File: config.mk
export PLATFORM = ihp-sg13g2
export DESIGN_NAME = muldiv_unit_flat
export DESIGN_NICKNAME = d
export VERILOG_FILES = /design/src/rtl/muldiv_unit_if.sv /design/src/rtl/muldiv_unit.sv /design/src/flat_wrapper.sv
export SDC_FILE = /design/constraint.sdc
export NUM_CORES = 1
export LEC_CHECK = 0
export BUFFER_PORTS_ARGS = -buffer_cell sg13g2_buf_4
export CORE_MARGIN = 20
export CORE_UTILIZATION = 32
export DETAILED_ROUTE_END_ITERATION = 12
export SLEW_MARGIN = 15
export SYNTH_ARGS = -nofsm -noshare
export SYNTH_HDL_FRONTEND = slang
export SYNTH_SLANG_ARGS = --single-unit
File: constraint.sdc
create_clock -name clk -period 4.2 [get_ports clk]
set_input_delay 0.84 -clock clk [delete_from_list [all_inputs] [get_ports clk]]
set_output_delay 0.84 -clock clk [all_outputs]
set_load 0.01 [all_outputs]
File: src/rtl/muldiv_unit_if.sv
// Request/response bundle for muldiv_unit: operation request in, HI/LO state and completion out.
interface muldiv_unit_if #(
  parameter int unsigned WIDTH = 32
);
  logic             start;
  logic [2:0]       op;
  logic [WIDTH-1:0] a;
  logic [WIDTH-1:0] b;
  logic             busy;
  logic             done;
  logic [WIDTH-1:0] hi;
  logic [WIDTH-1:0] lo;
  logic [WIDTH-1:0] rdata;
  logic             div_by_zero;

  modport master (
    output start, op, a, b,
    input  busy, done, hi, lo, rdata, div_by_zero
  );

  modport slave (
    input  start, op, a, b,
    output busy, done, hi, lo, rdata, div_by_zero
  );
endinterface

File: src/rtl/muldiv_unit.sv
// Iterative MIPS-style multiply/divide unit with architectural HI/LO registers.
// Optional macro MULDIV_EARLY_OUT_EN: multiply leaves RUN once remaining multiplier bits are zero.
module muldiv_unit #(
  parameter int unsigned WIDTH = 32
) (
  input  logic         clk,
  input  logic         reset,
  muldiv_unit_if.slave bus
);

  localparam int unsigned W2 = 2 * WIDTH;
  localparam int unsigned CW = $clog2(WIDTH + 1);

  localparam logic [2:0] OP_DIVU  = 3'b000;
  localparam logic [2:0] OP_MULTU = 3'b001;
  localparam logic [2:0] OP_DIV   = 3'b010;
  localparam logic [2:0] OP_MULT  = 3'b011;
  localparam logic [2:0] OP_MTHI  = 3'b100;
  localparam logic [2:0] OP_MTLO  = 3'b101;
  localparam logic [2:0] OP_MFHI  = 3'b110;
  localparam logic [2:0] OP_MFLO  = 3'b111;

  typedef enum logic [1:0] {
    S_IDLE = 2'd0,
    S_RUN  = 2'd1,
    S_FIX  = 2'd2
  } state_e;

  state_e           state_q, state_d;
  logic [CW-1:0]    cnt_q, cnt_d;
  logic [W2-1:0]    acc_q, acc_d;        // product accumulator, or {remainder, quotient}
  logic [W2-1:0]    mcand_q, mcand_d;    // shifted multiplicand, or divisor in the low half
  logic [WIDTH-1:0] mplier_q, mplier_d;
  logic             is_div_q, is_div_d;
  logic             neg_res_q, neg_res_d;
  logic             neg_rem_q, neg_rem_d;
  logic [WIDTH-1:0] hi_q, hi_d;
  logic [WIDTH-1:0] lo_q, lo_d;
  logic [WIDTH-1:0] rdata_q, rdata_d;
  logic             busy_q, busy_d;
  logic             done_q, done_d;
  logic             dbz_q, dbz_d;

  logic             op_signed;
  logic             op_is_div;
  logic [WIDTH-1:0] a_mag;
  logic [WIDTH-1:0] b_mag;
  logic [WIDTH:0]   rem_sh;
  logic [WIDTH:0]   rem_diff;
  logic [W2-1:0]    prod_fix;
  logic [WIDTH-1:0] quo_fix;
  logic [WIDTH-1:0] rem_fix;
  logic             last_step;

  // Operand magnitudes; only signed ops take absolute values.
  always_comb begin
    op_signed = (bus.op == OP_DIV) || (bus.op == OP_MULT);
    op_is_div = (bus.op == OP_DIV) || (bus.op == OP_DIVU);
    a_mag     = (op_signed && bus.a[WIDTH-1]) ? (~bus.a + WIDTH'(1)) : bus.a;
    b_mag     = (op_signed && bus.b[WIDTH-1]) ? (~bus.b + WIDTH'(1)) : bus.b;
  end

  // Restoring-divide step and sign fix-up datapath.
  always_comb begin
    rem_sh   = acc_q[W2-1:WIDTH-1];
    rem_diff = rem_sh - {1'b0, mcand_q[WIDTH-1:0]};
    prod_fix = neg_res_q ? (~acc_q + W2'(1)) : acc_q;
    quo_fix  = neg_res_q ? (~acc_q[WIDTH-1:0] + WIDTH'(1)) : acc_q[WIDTH-1:0];
    rem_fix  = neg_rem_q ? (~acc_q[W2-1:WIDTH] + WIDTH'(1)) : acc_q[W2-1:WIDTH];
  end

  always_comb begin
    state_d   = state_q;
    cnt_d     = cnt_q;
    acc_d     = acc_q;
    mcand_d   = mcand_q;
    mplier_d  = mplier_q;
    is_div_d  = is_div_q;
    neg_res_d = neg_res_q;
    neg_rem_d = neg_rem_q;
    hi_d      = hi_q;
    lo_d      = lo_q;
    rdata_d   = rdata_q;
    busy_d    = busy_q;
    done_d    = 1'b0;
    dbz_d     = 1'b0;
    last_step = 1'b0;

    case (state_q)
      S_IDLE: begin
        if (bus.start) begin
          case (bus.op)
            OP_MTHI: begin
              hi_d   = bus.a;
              done_d = 1'b1;
            end
            OP_MTLO: begin
              lo_d   = bus.a;
              done_d = 1'b1;
            end
            OP_MFHI: begin
              rdata_d = hi_q;
              done_d  = 1'b1;
            end
            OP_MFLO: begin
              rdata_d = lo_q;
              done_d  = 1'b1;
            end
            default: begin
              if (op_is_div && (bus.b == '0)) begin
                // Divide by zero bypasses the iteration entirely.
                hi_d   = bus.a;
                lo_d   = '1;
                done_d = 1'b1;
                dbz_d  = 1'b1;
              end else begin
                state_d   = S_RUN;
                busy_d    = 1'b1;
                cnt_d     = CW'(WIDTH);
                is_div_d  = op_is_div;
                neg_res_d = op_signed && (bus.a[WIDTH-1] ^ bus.b[WIDTH-1]);
                neg_rem_d = op_signed && bus.a[WIDTH-1];
                if (op_is_div) begin
                  acc_d    = {{WIDTH{1'b0}}, a_mag};
                  mcand_d  = {{WIDTH{1'b0}}, b_mag};
                  mplier_d = '0;
                end else begin
                  acc_d    = '0;
                  mcand_d  = {{WIDTH{1'b0}}, a_mag};
                  mplier_d = b_mag;
                end
              end
            end
          endcase
        end
      end

      S_RUN: begin
        cnt_d = cnt_q - CW'(1);
        if (is_div_q) begin
          if (!rem_diff[WIDTH]) begin
            acc_d = {rem_diff[WIDTH-1:0], acc_q[WIDTH-2:0], 1'b1};
          end else begin
            acc_d = {acc_q[W2-2:0], 1'b0};
          end
          last_step = (cnt_q == CW'(1));
        end else begin
          if (mplier_q[0]) begin
            acc_d = acc_q + mcand_q;
          end
          mcand_d  = {mcand_q[W2-2:0], 1'b0};
          mplier_d = {1'b0, mplier_q[WIDTH-1:1]};
`ifdef MULDIV_EARLY_OUT_EN
          last_step = (cnt_q == CW'(1)) || (mplier_q[WIDTH-1:1] == '0);
`else
          last_step = (cnt_q == CW'(1));
`endif
        end
        if (last_step) begin
          state_d = S_FIX;
        end
      end

      S_FIX: begin
        if (is_div_q) begin
          hi_d = rem_fix;
          lo_d = quo_fix;
        end else begin
          hi_d = prod_fix[W2-1:WIDTH];
          lo_d = prod_fix[WIDTH-1:0];
        end
        state_d = S_IDLE;
        busy_d  = 1'b0;
        done_d  = 1'b1;
      end

      default: begin
        state_d = S_IDLE;
        busy_d  = 1'b0;
      end
    endcase
  end

  always_ff @(posedge clk) begin
    if (reset) begin
      state_q   <= S_IDLE;
      cnt_q     <= '0;
      acc_q     <= '0;
      mcand_q   <= '0;
      mplier_q  <= '0;
      is_div_q  <= 1'b0;
      neg_res_q <= 1'b0;
      neg_rem_q <= 1'b0;
      hi_q      <= '0;
      lo_q      <= '0;
      rdata_q   <= '0;
      busy_q    <= 1'b0;
      done_q    <= 1'b0;
      dbz_q     <= 1'b0;
    end else begin
      state_q   <= state_d;
      cnt_q     <= cnt_d;
      acc_q     <= acc_d;
      mcand_q   <= mcand_d;
      mplier_q  <= mplier_d;
      is_div_q  <= is_div_d;
      neg_res_q <= neg_res_d;
      neg_rem_q <= neg_rem_d;
      hi_q      <= hi_d;
      lo_q      <= lo_d;
      rdata_q   <= rdata_d;
      busy_q    <= busy_d;
      done_q    <= done_d;
      dbz_q     <= dbz_d;
    end
  end

  assign bus.busy        = busy_q;
  assign bus.done        = done_q;
  assign bus.hi          = hi_q;
  assign bus.lo          = lo_q;
  assign bus.rdata       = rdata_q;
  assign bus.div_by_zero = dbz_q;

endmodule

File: src/flat_wrapper.sv
// flat-port wrapper written by rule: the top's interface ports become plain ports
module muldiv_unit_flat 
#(
  parameter int unsigned WIDTH = 32
)
  (clk, reset, bus_start, bus_op, bus_a, bus_b, bus_busy, bus_done, bus_hi, bus_lo, bus_rdata, bus_div_by_zero);
  muldiv_unit_if #(.WIDTH(WIDTH)) bus_i ();
  input  logic clk;
  input  logic reset;
  input wire logic [$bits(bus_i.start)-1:0] bus_start;
  input wire logic [$bits(bus_i.op)-1:0] bus_op;
  input wire logic [$bits(bus_i.a)-1:0] bus_a;
  input wire logic [$bits(bus_i.b)-1:0] bus_b;
  output wire logic [$bits(bus_i.busy)-1:0] bus_busy;
  output wire logic [$bits(bus_i.done)-1:0] bus_done;
  output wire logic [$bits(bus_i.hi)-1:0] bus_hi;
  output wire logic [$bits(bus_i.lo)-1:0] bus_lo;
  output wire logic [$bits(bus_i.rdata)-1:0] bus_rdata;
  output wire logic [$bits(bus_i.div_by_zero)-1:0] bus_div_by_zero;
  assign bus_i.start = bus_start;
  assign bus_i.op = bus_op;
  assign bus_i.a = bus_a;
  assign bus_i.b = bus_b;
  assign bus_busy = bus_i.busy;
  assign bus_done = bus_i.done;
  assign bus_hi = bus_i.hi;
  assign bus_lo = bus_i.lo;
  assign bus_rdata = bus_i.rdata;
  assign bus_div_by_zero = bus_i.div_by_zero;
  muldiv_unit #(.WIDTH(WIDTH)) u_core (.clk(clk), .reset(reset), .bus(bus_i));
endmodule
==> results.sh, run 1 <==
export IMPL_end_kind="flip-flop"
export IMPL_synth_distinct_cells=36
export IMPL_cts_buffers=43
export IMPL_reg2reg_depth=15
export IMPL_firstDrtPassIters=5
export IMPL_num_vias=23800
export IMPL_wl_metal4_um=7160
export IMPL_fin_skew_ns=0.0131
export IMPL_path_class="in -> reg"
export IMPL_hp_class="reg -> reg"
export IMPL_layout_common_cells="nor2_1, buf_1, nand2_1, a21oi_1, o21ai_1"
export IMPL_reg2reg_slack_ns=0.80
export IMPL_hold_buffers=0
export IMPL_route_metal3_wl_um=56300
export IMPL_synth_mux_area_share_pct=0.914
export IMPL_cts_clk_slew_worst_paths_ns=0.03
export IMPL_min_to="u_core.mplier_q[31]"
export IMPL_via_per_inst=6.45
export IMPL_power_total_w=0.00748
export IMPL_r2r_start="u_core.acc_q[1]"
export IMPL_nets=3754
export IMPL_grt_setup_unrepaired="no"
export IMPL_period_share_pct=82.7
export IMPL_hold_depth=2
export IMPL_worstHoldStart="u_core.mplier_q[31]"
export IMPL_ys_seq_elements=270
export IMPL_die_area_um2=161000
export IMPL_r2r_end="u_core.bus.hi[24]"
export IMPL_fillers=8417
export IMPL_drc=0
export IMPL_synth_simple_area_share_pct=26.6
export IMPL_finalCriticalPeriod_ns=3.47
export IMPL_wire_per_inst_um=31.5
export IMPL_synth_comb_area_leader="simple AND/OR/NAND/NOR gates"
export IMPL_worst_pin_slew_ns=0.642
export IMPL_p_leak_nw=5230
export IMPL_grt_pass1_vias=22700
export IMPL_wirelength_um=116000
export IMPL_ant_nets=0
export IMPL_pwr_share_seq_pct=49.9
export IMPL_tap_cells=0
export IMPL_max_slew_margin_pct=74.4
export IMPL_antenna_found_initial=0
export IMPL_drive_gt1_share_pct=6.75
export IMPL_cts_tree="built"
export IMPL_critPathArrivalTime_ns=3.63
export IMPL_postCtsSetupRepairBufs=0
export IMPL_cp_top_family="simple AND/OR/NAND/NOR gates"
export IMPL_cts_resized=0
export IMPL_grt_pass1_wl_um=170000
export IMPL_synth_cells=3286
export IMPL_setup_violations=0
export IMPL_syn_avg_cell_area_um2=12.7
export IMPL_multi_input_area_um2=24300
export IMPL_cp_start_kind="primary input"
export IMPL_port_buffers=168
export IMPL_postLayoutSetupSlackWorst_ns=0.726
export IMPL_critPathSlowestCell="nand4_1"
export IMPL_area_growth_pct=13.5
export IMPL_cts_root_buf="buf_16"
export IMPL_die_h_um=401
export IMPL_crit_fanout=8
export IMPL_worst_ep_required_time_ns=4.36
export IMPL_status="completed"
export IMPL_yosys_warnings=1
export IMPL_yosysTopAreaCellShare_pct=31.7
export IMPL_diodes=0
export IMPL_synthTopCellsByArea="dfrbpq_1, nor2_1, xnor2_1"
export IMPL_coreArea_um2=128000
export IMPL_drtIter0Drc=1614
export IMPL_overflow=0
export IMPL_detailedPlace_worstSlack_ns=0.439
export IMPL_seq_area_frac_synth_pct=31.7
export IMPL_cts_sinks=270
export IMPL_yosysTopAreaCell="dfrbpq_1"
export IMPL_pwr_density_cell_nw_per_um2=158
export IMPL_swShare_pct=22.9
export IMPL_layout_commonest_cell="nor2_1"
export IMPL_place_gp_congestion=0.534
export IMPL_drv_slew=0
export IMPL_max_freq_ghz=0.288
export IMPL_fin_setup_tns_ns=0
export IMPL_whs_ns=0.303
export IMPL_io_pins=169
export IMPL_hold_violations=0
export IMPL_synth_compound_area_share_pct=20.9
export IMPL_start_util_pct=32.6
export IMPL_syn_area_um2=41700
export IMPL_pwr_share_clk_pct=34.5
export IMPL_grt_usage_pct=9.15
export IMPL_metal2_length_um=52600
export IMPL_max_stage_delay_ns=0.31
export IMPL_htreeDepth=3
export IMPL_crit_buf_inv=5
export IMPL_p_comb_share_pct=15.6
export IMPL_regArea_um2=13200
export IMPL_yosys_most_used_dff="dfrbpq_1"
export IMPL_cap_violations=0
export IMPL_path_cells="buf_4 -> or4_1 -> nor4_2 -> nand4_1 -> nand2b_2 -> nor2_2 -> nand4_1 -> nor3_2 -> or3_1 -> buf_1 -> buf_1 -> buf_1 -> buf_1 -> nand3_1 -> a21oi_1"
export IMPL_synthXorXnorAreaFrac_pct=9.85
export IMPL_clkLatencyLatePin_ns=0.28
export IMPL_grt_max_degree=9
export IMPL_die_x_um=401
export IMPL_drv_fanout=0
export IMPL_fp_row_count=94
export IMPL_peakVddDrop_v=0.00719
export IMPL_clk_path_buf_depth=3
export IMPL_dp_hpwl_um=96700
export IMPL_critical_path_most_common_cell="buf_1"
export IMPL_p_int_w=0.00576
export IMPL_switching_power_w=0.00171
worst max path at each step:
stage | slack, ns | depth (start not counted) | from | to
6_report | 0.73 | 15 | bus_b[0] | u_core.mcand_q[60]
5_1_grt | 0.47 | 15 | bus_b[0] | u_core.bus.lo[16]
4_1_cts | 0.77 | 15 | bus_b[0] | u_core.mcand_q[60]
3_5_place_dp | 0.44 | 15 | bus_b[0] | u_core.mcand_q[60]
3_3_place_gp | 0.54 | 15 | bus_b[0] | u_core.mcand_q[58]
2_1_floorplan | 1.26 | 20 | bus_b[0] | u_core.acc_q[58]
Yosys cell counts, drive strengths merged, types with 60 or more instances:
cell type	n
nor2	448
buf	419
a21oi	293
nand2	292
o21ai	283
dfrbpq	270
xnor2	185
a221oi	148
nor3	134
inv	133
xor2	98
a22oi	82
nand2b	80
nand3	80
nor2b	61
and2	60
kinds of logic (layout without fill, tap and decap cells):
| family | count (synthesis) | after routing |
|---|---|---|
| AOI/OAI and AO/OA | 839 | 839 |
| xor gates and xnor gates | 283 | 283 |
| buffers and inverters | 552 | 686 |
| DFF | 270 | 270 |
| muxes | 21 | 21 |
| other | 1 | 270 |
| and+or+nand+nor | 1320 | 1320 |
per-stage QoR:
stage	util, %	instances	cell area [um^2]
CTS	36.9	3689	47300
global route	36.9	3689	47300
floorplan	-	3555	43600
global placement	35.2	3639	45100
finish	36.9	3689	47300
detailed placement	35.2	3639	45100
flip-flops by register name, indices dropped and copies added, names as in the netlist, 2 cells and up:
name              cells
u_core.acc_q         64
u_core.mcand_q       64
u_core.bus.hi        32
u_core.bus.lo        32
u_core.bus.rdata     32
u_core.mplier_q      32
u_core.cnt_q          6
u_core.state_q        2
layer usage:
layer   part of all wire, %  global-route usage [%]  vias to the layer above
Metal4                  6.2                   0.481                       10
Metal1                    -                       -                    11900
Metal3                   48                    15.9                      926
Metal5                0.081                       0                        -
Metal2                   45                    20.6                    11000
final cells by class:
cell class / instances / area share (%)
clock buffers: 49 / 4.70
clock inverters: 1 / 0.0153
inverters: 133 / 1.53
multi-input cells: 2463 / 51.3
flip-flops and latches: 270 / 28.0
tie cells: 270 / 4.14
repair buffers: 503 / 10.3
worst register-to-register path, delay by kind of cell (launching register included):
kind / cells / stage delay [ns]
simple gates: 10 / 2.24
xor+xnor: 1 / 0.18
compound gates: 3 / 0.44
buf+inv: 1 / 0.19
flops: 1 / 0.25
power by group through the flow:
stage | clock network, W | registers (W) | logic (W)
2_1_floorplan | 0 | 0.00369 | 0.000849
3_3_place_gp | 0 | 0.00375 | 0.00112
3_5_place_dp | 0 | 0.00375 | 0.00113
4_1_cts | 0.00258 | 0.00373 | 0.00114
5_1_grt | 0.00268 | 0.00374 | 0.00127
6_report | 0.00258 | 0.00373 | 0.00116
Power figures use the tool's default switching activity.
==> inputs of run 2 (changes only) <==
clock period = 2.9 ns   (was 4.2 ns; I/O delays follow)
==> results.sh, run 2 (synthesis results as in run 1) <==
export IMPL_setup_violations=0
export IMPL_drtIter0Drc=1753
export IMPL_wire_per_inst_um=31.3
export IMPL_metal2_length_um=53500
export IMPL_overflow=0
export IMPL_whs_ns=0.297
export IMPL_cts_clk_slew_worst_paths_ns=0.03
export IMPL_cts_buffers=43
export IMPL_worst_pin_slew_ns=0.490
export IMPL_area_growth_pct=15.8
export IMPL_diodes=0
export IMPL_period_share_pct=95.1
export IMPL_drv_slew=0
export IMPL_cts_tree="built"
export IMPL_finalCriticalPeriod_ns=2.76
export IMPL_dp_cells=3730
export IMPL_tap_cells=0
export IMPL_drc=0
export IMPL_fin_cells=3790
export IMPL_cp_top_family="simple AND/OR/NAND/NOR gates"
export IMPL_postLayoutCoreUtil_pct=37.7
export IMPL_cts_root_buf="buf_16"
export IMPL_max_slew_margin_pct=80.5
export IMPL_largestRegisters="u_core.acc_q x64, u_core.mcand_q x64"
export IMPL_wirelength_um=119000
export IMPL_htreeDepth=3
export IMPL_drive_gt1_share_pct=8.05
export IMPL_fin_setup_tns_ns=0
export IMPL_grt_pass1_vias=23100
export IMPL_fin_skew_ns=0.0146
export IMPL_route_metal3_wl_um=56500
export IMPL_reg2reg_depth=18
export IMPL_crit_cells=18
export IMPL_clk_path_buf_depth=3
export IMPL_critPathArrivalTime_ns=2.91
export IMPL_dp_hpwl_um=99300
export IMPL_grt_max_degree=9
export IMPL_die_x_um=401
export IMPL_place_gp_congestion=0.536
export IMPL_pwr_density_cell_nw_per_um2=226
export IMPL_port_buffers=168
export IMPL_path_cells="buf_1 -> nor2b_1 -> or4_1 -> nor4_2 -> nand3_1 -> o21ai_1 -> buf_2 -> nor4_2 -> nor4_2 -> o21ai_1 -> a221oi_1 -> buf_4 -> buf_1 -> nand2_1 -> xnor2_1 -> nand2_1 -> o21ai_1 -> o21ai_1"
export IMPL_critPathSlowestCell="dfrbpq_1"
export IMPL_max_freq_ghz=0.363
export IMPL_cap_violations=0
export IMPL_coreArea_um2=128000
export IMPL_worst_ep_required_time_ns=3.06
export IMPL_wl_metal4_um=8390
export IMPL_path_class="reg -> reg"
export IMPL_antenna_found_initial=0
export IMPL_num_vias=24300
export IMPL_fp_row_count=94
export IMPL_hold_violations=0
export IMPL_cts_sinks=270
export IMPL_ant_nets=0
export IMPL_crit_fanout=7
export IMPL_critical_path_most_common_cell="o21ai_1"
export IMPL_io_pins=169
export IMPL_grt_usage_pct=9.32
export IMPL_end_kind="flip-flop"
export IMPL_p_leak_nw=5190
export IMPL_start_util_pct=32.6
export IMPL_die_area_um2=161000
export IMPL_status="completed"
export IMPL_hold_depth=2
export IMPL_nets=3855
export IMPL_die_h_um=401
export IMPL_crit_buf_inv=4
export IMPL_grt_pass1_wl_um=172000
export IMPL_max_stage_delay_ns=0.26
export IMPL_via_per_inst=6.41
export IMPL_drv_fanout=0
export IMPL_cp_start_kind="flip-flop"
export IMPL_layout_common_cells="nor2_1, buf_1, nand2_1, a21oi_1, o21ai_1"
export IMPL_firstDrtPassIters=5
export IMPL_peakVddDrop_v=0.00708
export IMPL_clkLatencyLatePin_ns=0.29
export IMPL_layout_commonest_cell="nor2_1"
export IMPL_hp_class="reg -> reg"
-- run 2: cell types whose count changed in the layout (fill, tap and decap cells not counted), sizes merged --
cell | previous run | this run
buf | 552 | 653
-- run 2: repair_timing --
item / 4_1_cts / 5_1_grt
setup endpoints to repair: 0 / 16
setup buffers: 0 / 10
hold buffers: 0 / 0
gates resized for setup: 0 / 4
-- run 2: path summary, 6_finish.rpt --
kind / startpoint / endpoint / slack [ns]
max reg2reg: u_core.mcand_q[11] / u_core.acc_q[36] / 0.14
min: u_core.mcand_q[34] / u_core.mcand_q[35] / 0.30
min reg2reg: u_core.mcand_q[34] / u_core.mcand_q[35] / 0.30
max: u_core.mcand_q[11] / u_core.acc_q[36] / 0.14
-- run 2: layer usage --
metal   part of all wire [%]  up-vias  track usage [%]
Metal1                     -    12100                -
Metal2                    45    11100             21.2
Metal3                    48     1108             16.1
Metal4                   7.1       22            0.395
Metal5                  0.31        -           0.0656
-- run 2: area by class of cell --
class | instances | area (um^2)
fill | 8361 | 79800
sequential | 270 | 13200
clock inverter | 1 | 7.26
inverter | 133 | 724
clock buffer | 49 | 2220
timing repair buffer | 604 | 5850
tie | 270 | 1960
multi-input combinational | 2463 | 24300
-- run 2: stage by stage --
| stage | instance area [um^2] | setup WS, ns | total power [W] |
|---|---|---|---|
| 2_1_floorplan | 43600 | 0.221 | 0.00658 |
| 3_3_place_gp | 46000 | 0.00625 | 0.00713 |
| 3_5_place_dp | 46000 | -0.0433 | 0.00715 |
| 4_1_cts | 48200 | 0.159 | 0.0109 |
| 5_1_grt | 48300 | -0.0589 | 0.0112 |
| 6_report | 48300 | 0.143 | 0.0109 |
-- run 2: worst register-to-register path, stage delays in order, from the launching register on --
cell	delay, ns
dfrbpq_1	0.26
buf_1	0.14
nor2b_1	0.11
or4_1	0.22
nor4_2	0.23
nand3_1	0.14
o21ai_1	0.11
buf_2	0.11
nor4_2	0.06
nor4_2	0.17
o21ai_1	0.12
a221oi_1	0.22
buf_4	0.19
buf_1	0.14
nand2_1	0.08
xnor2_1	0.10
nand2_1	0.05
o21ai_1	0.08
o21ai_1	0.10
-- run 2: where the power goes --
part | switching, W | total, W | internal (W)
clock | 0.00126 | 0.00372 | 0.00246
combinational | 0.00110 | 0.00176 | 0.000661
sequential | 0.000142 | 0.00541 | 0.00527
total | 0.00250 | 0.0109 | 0.00839
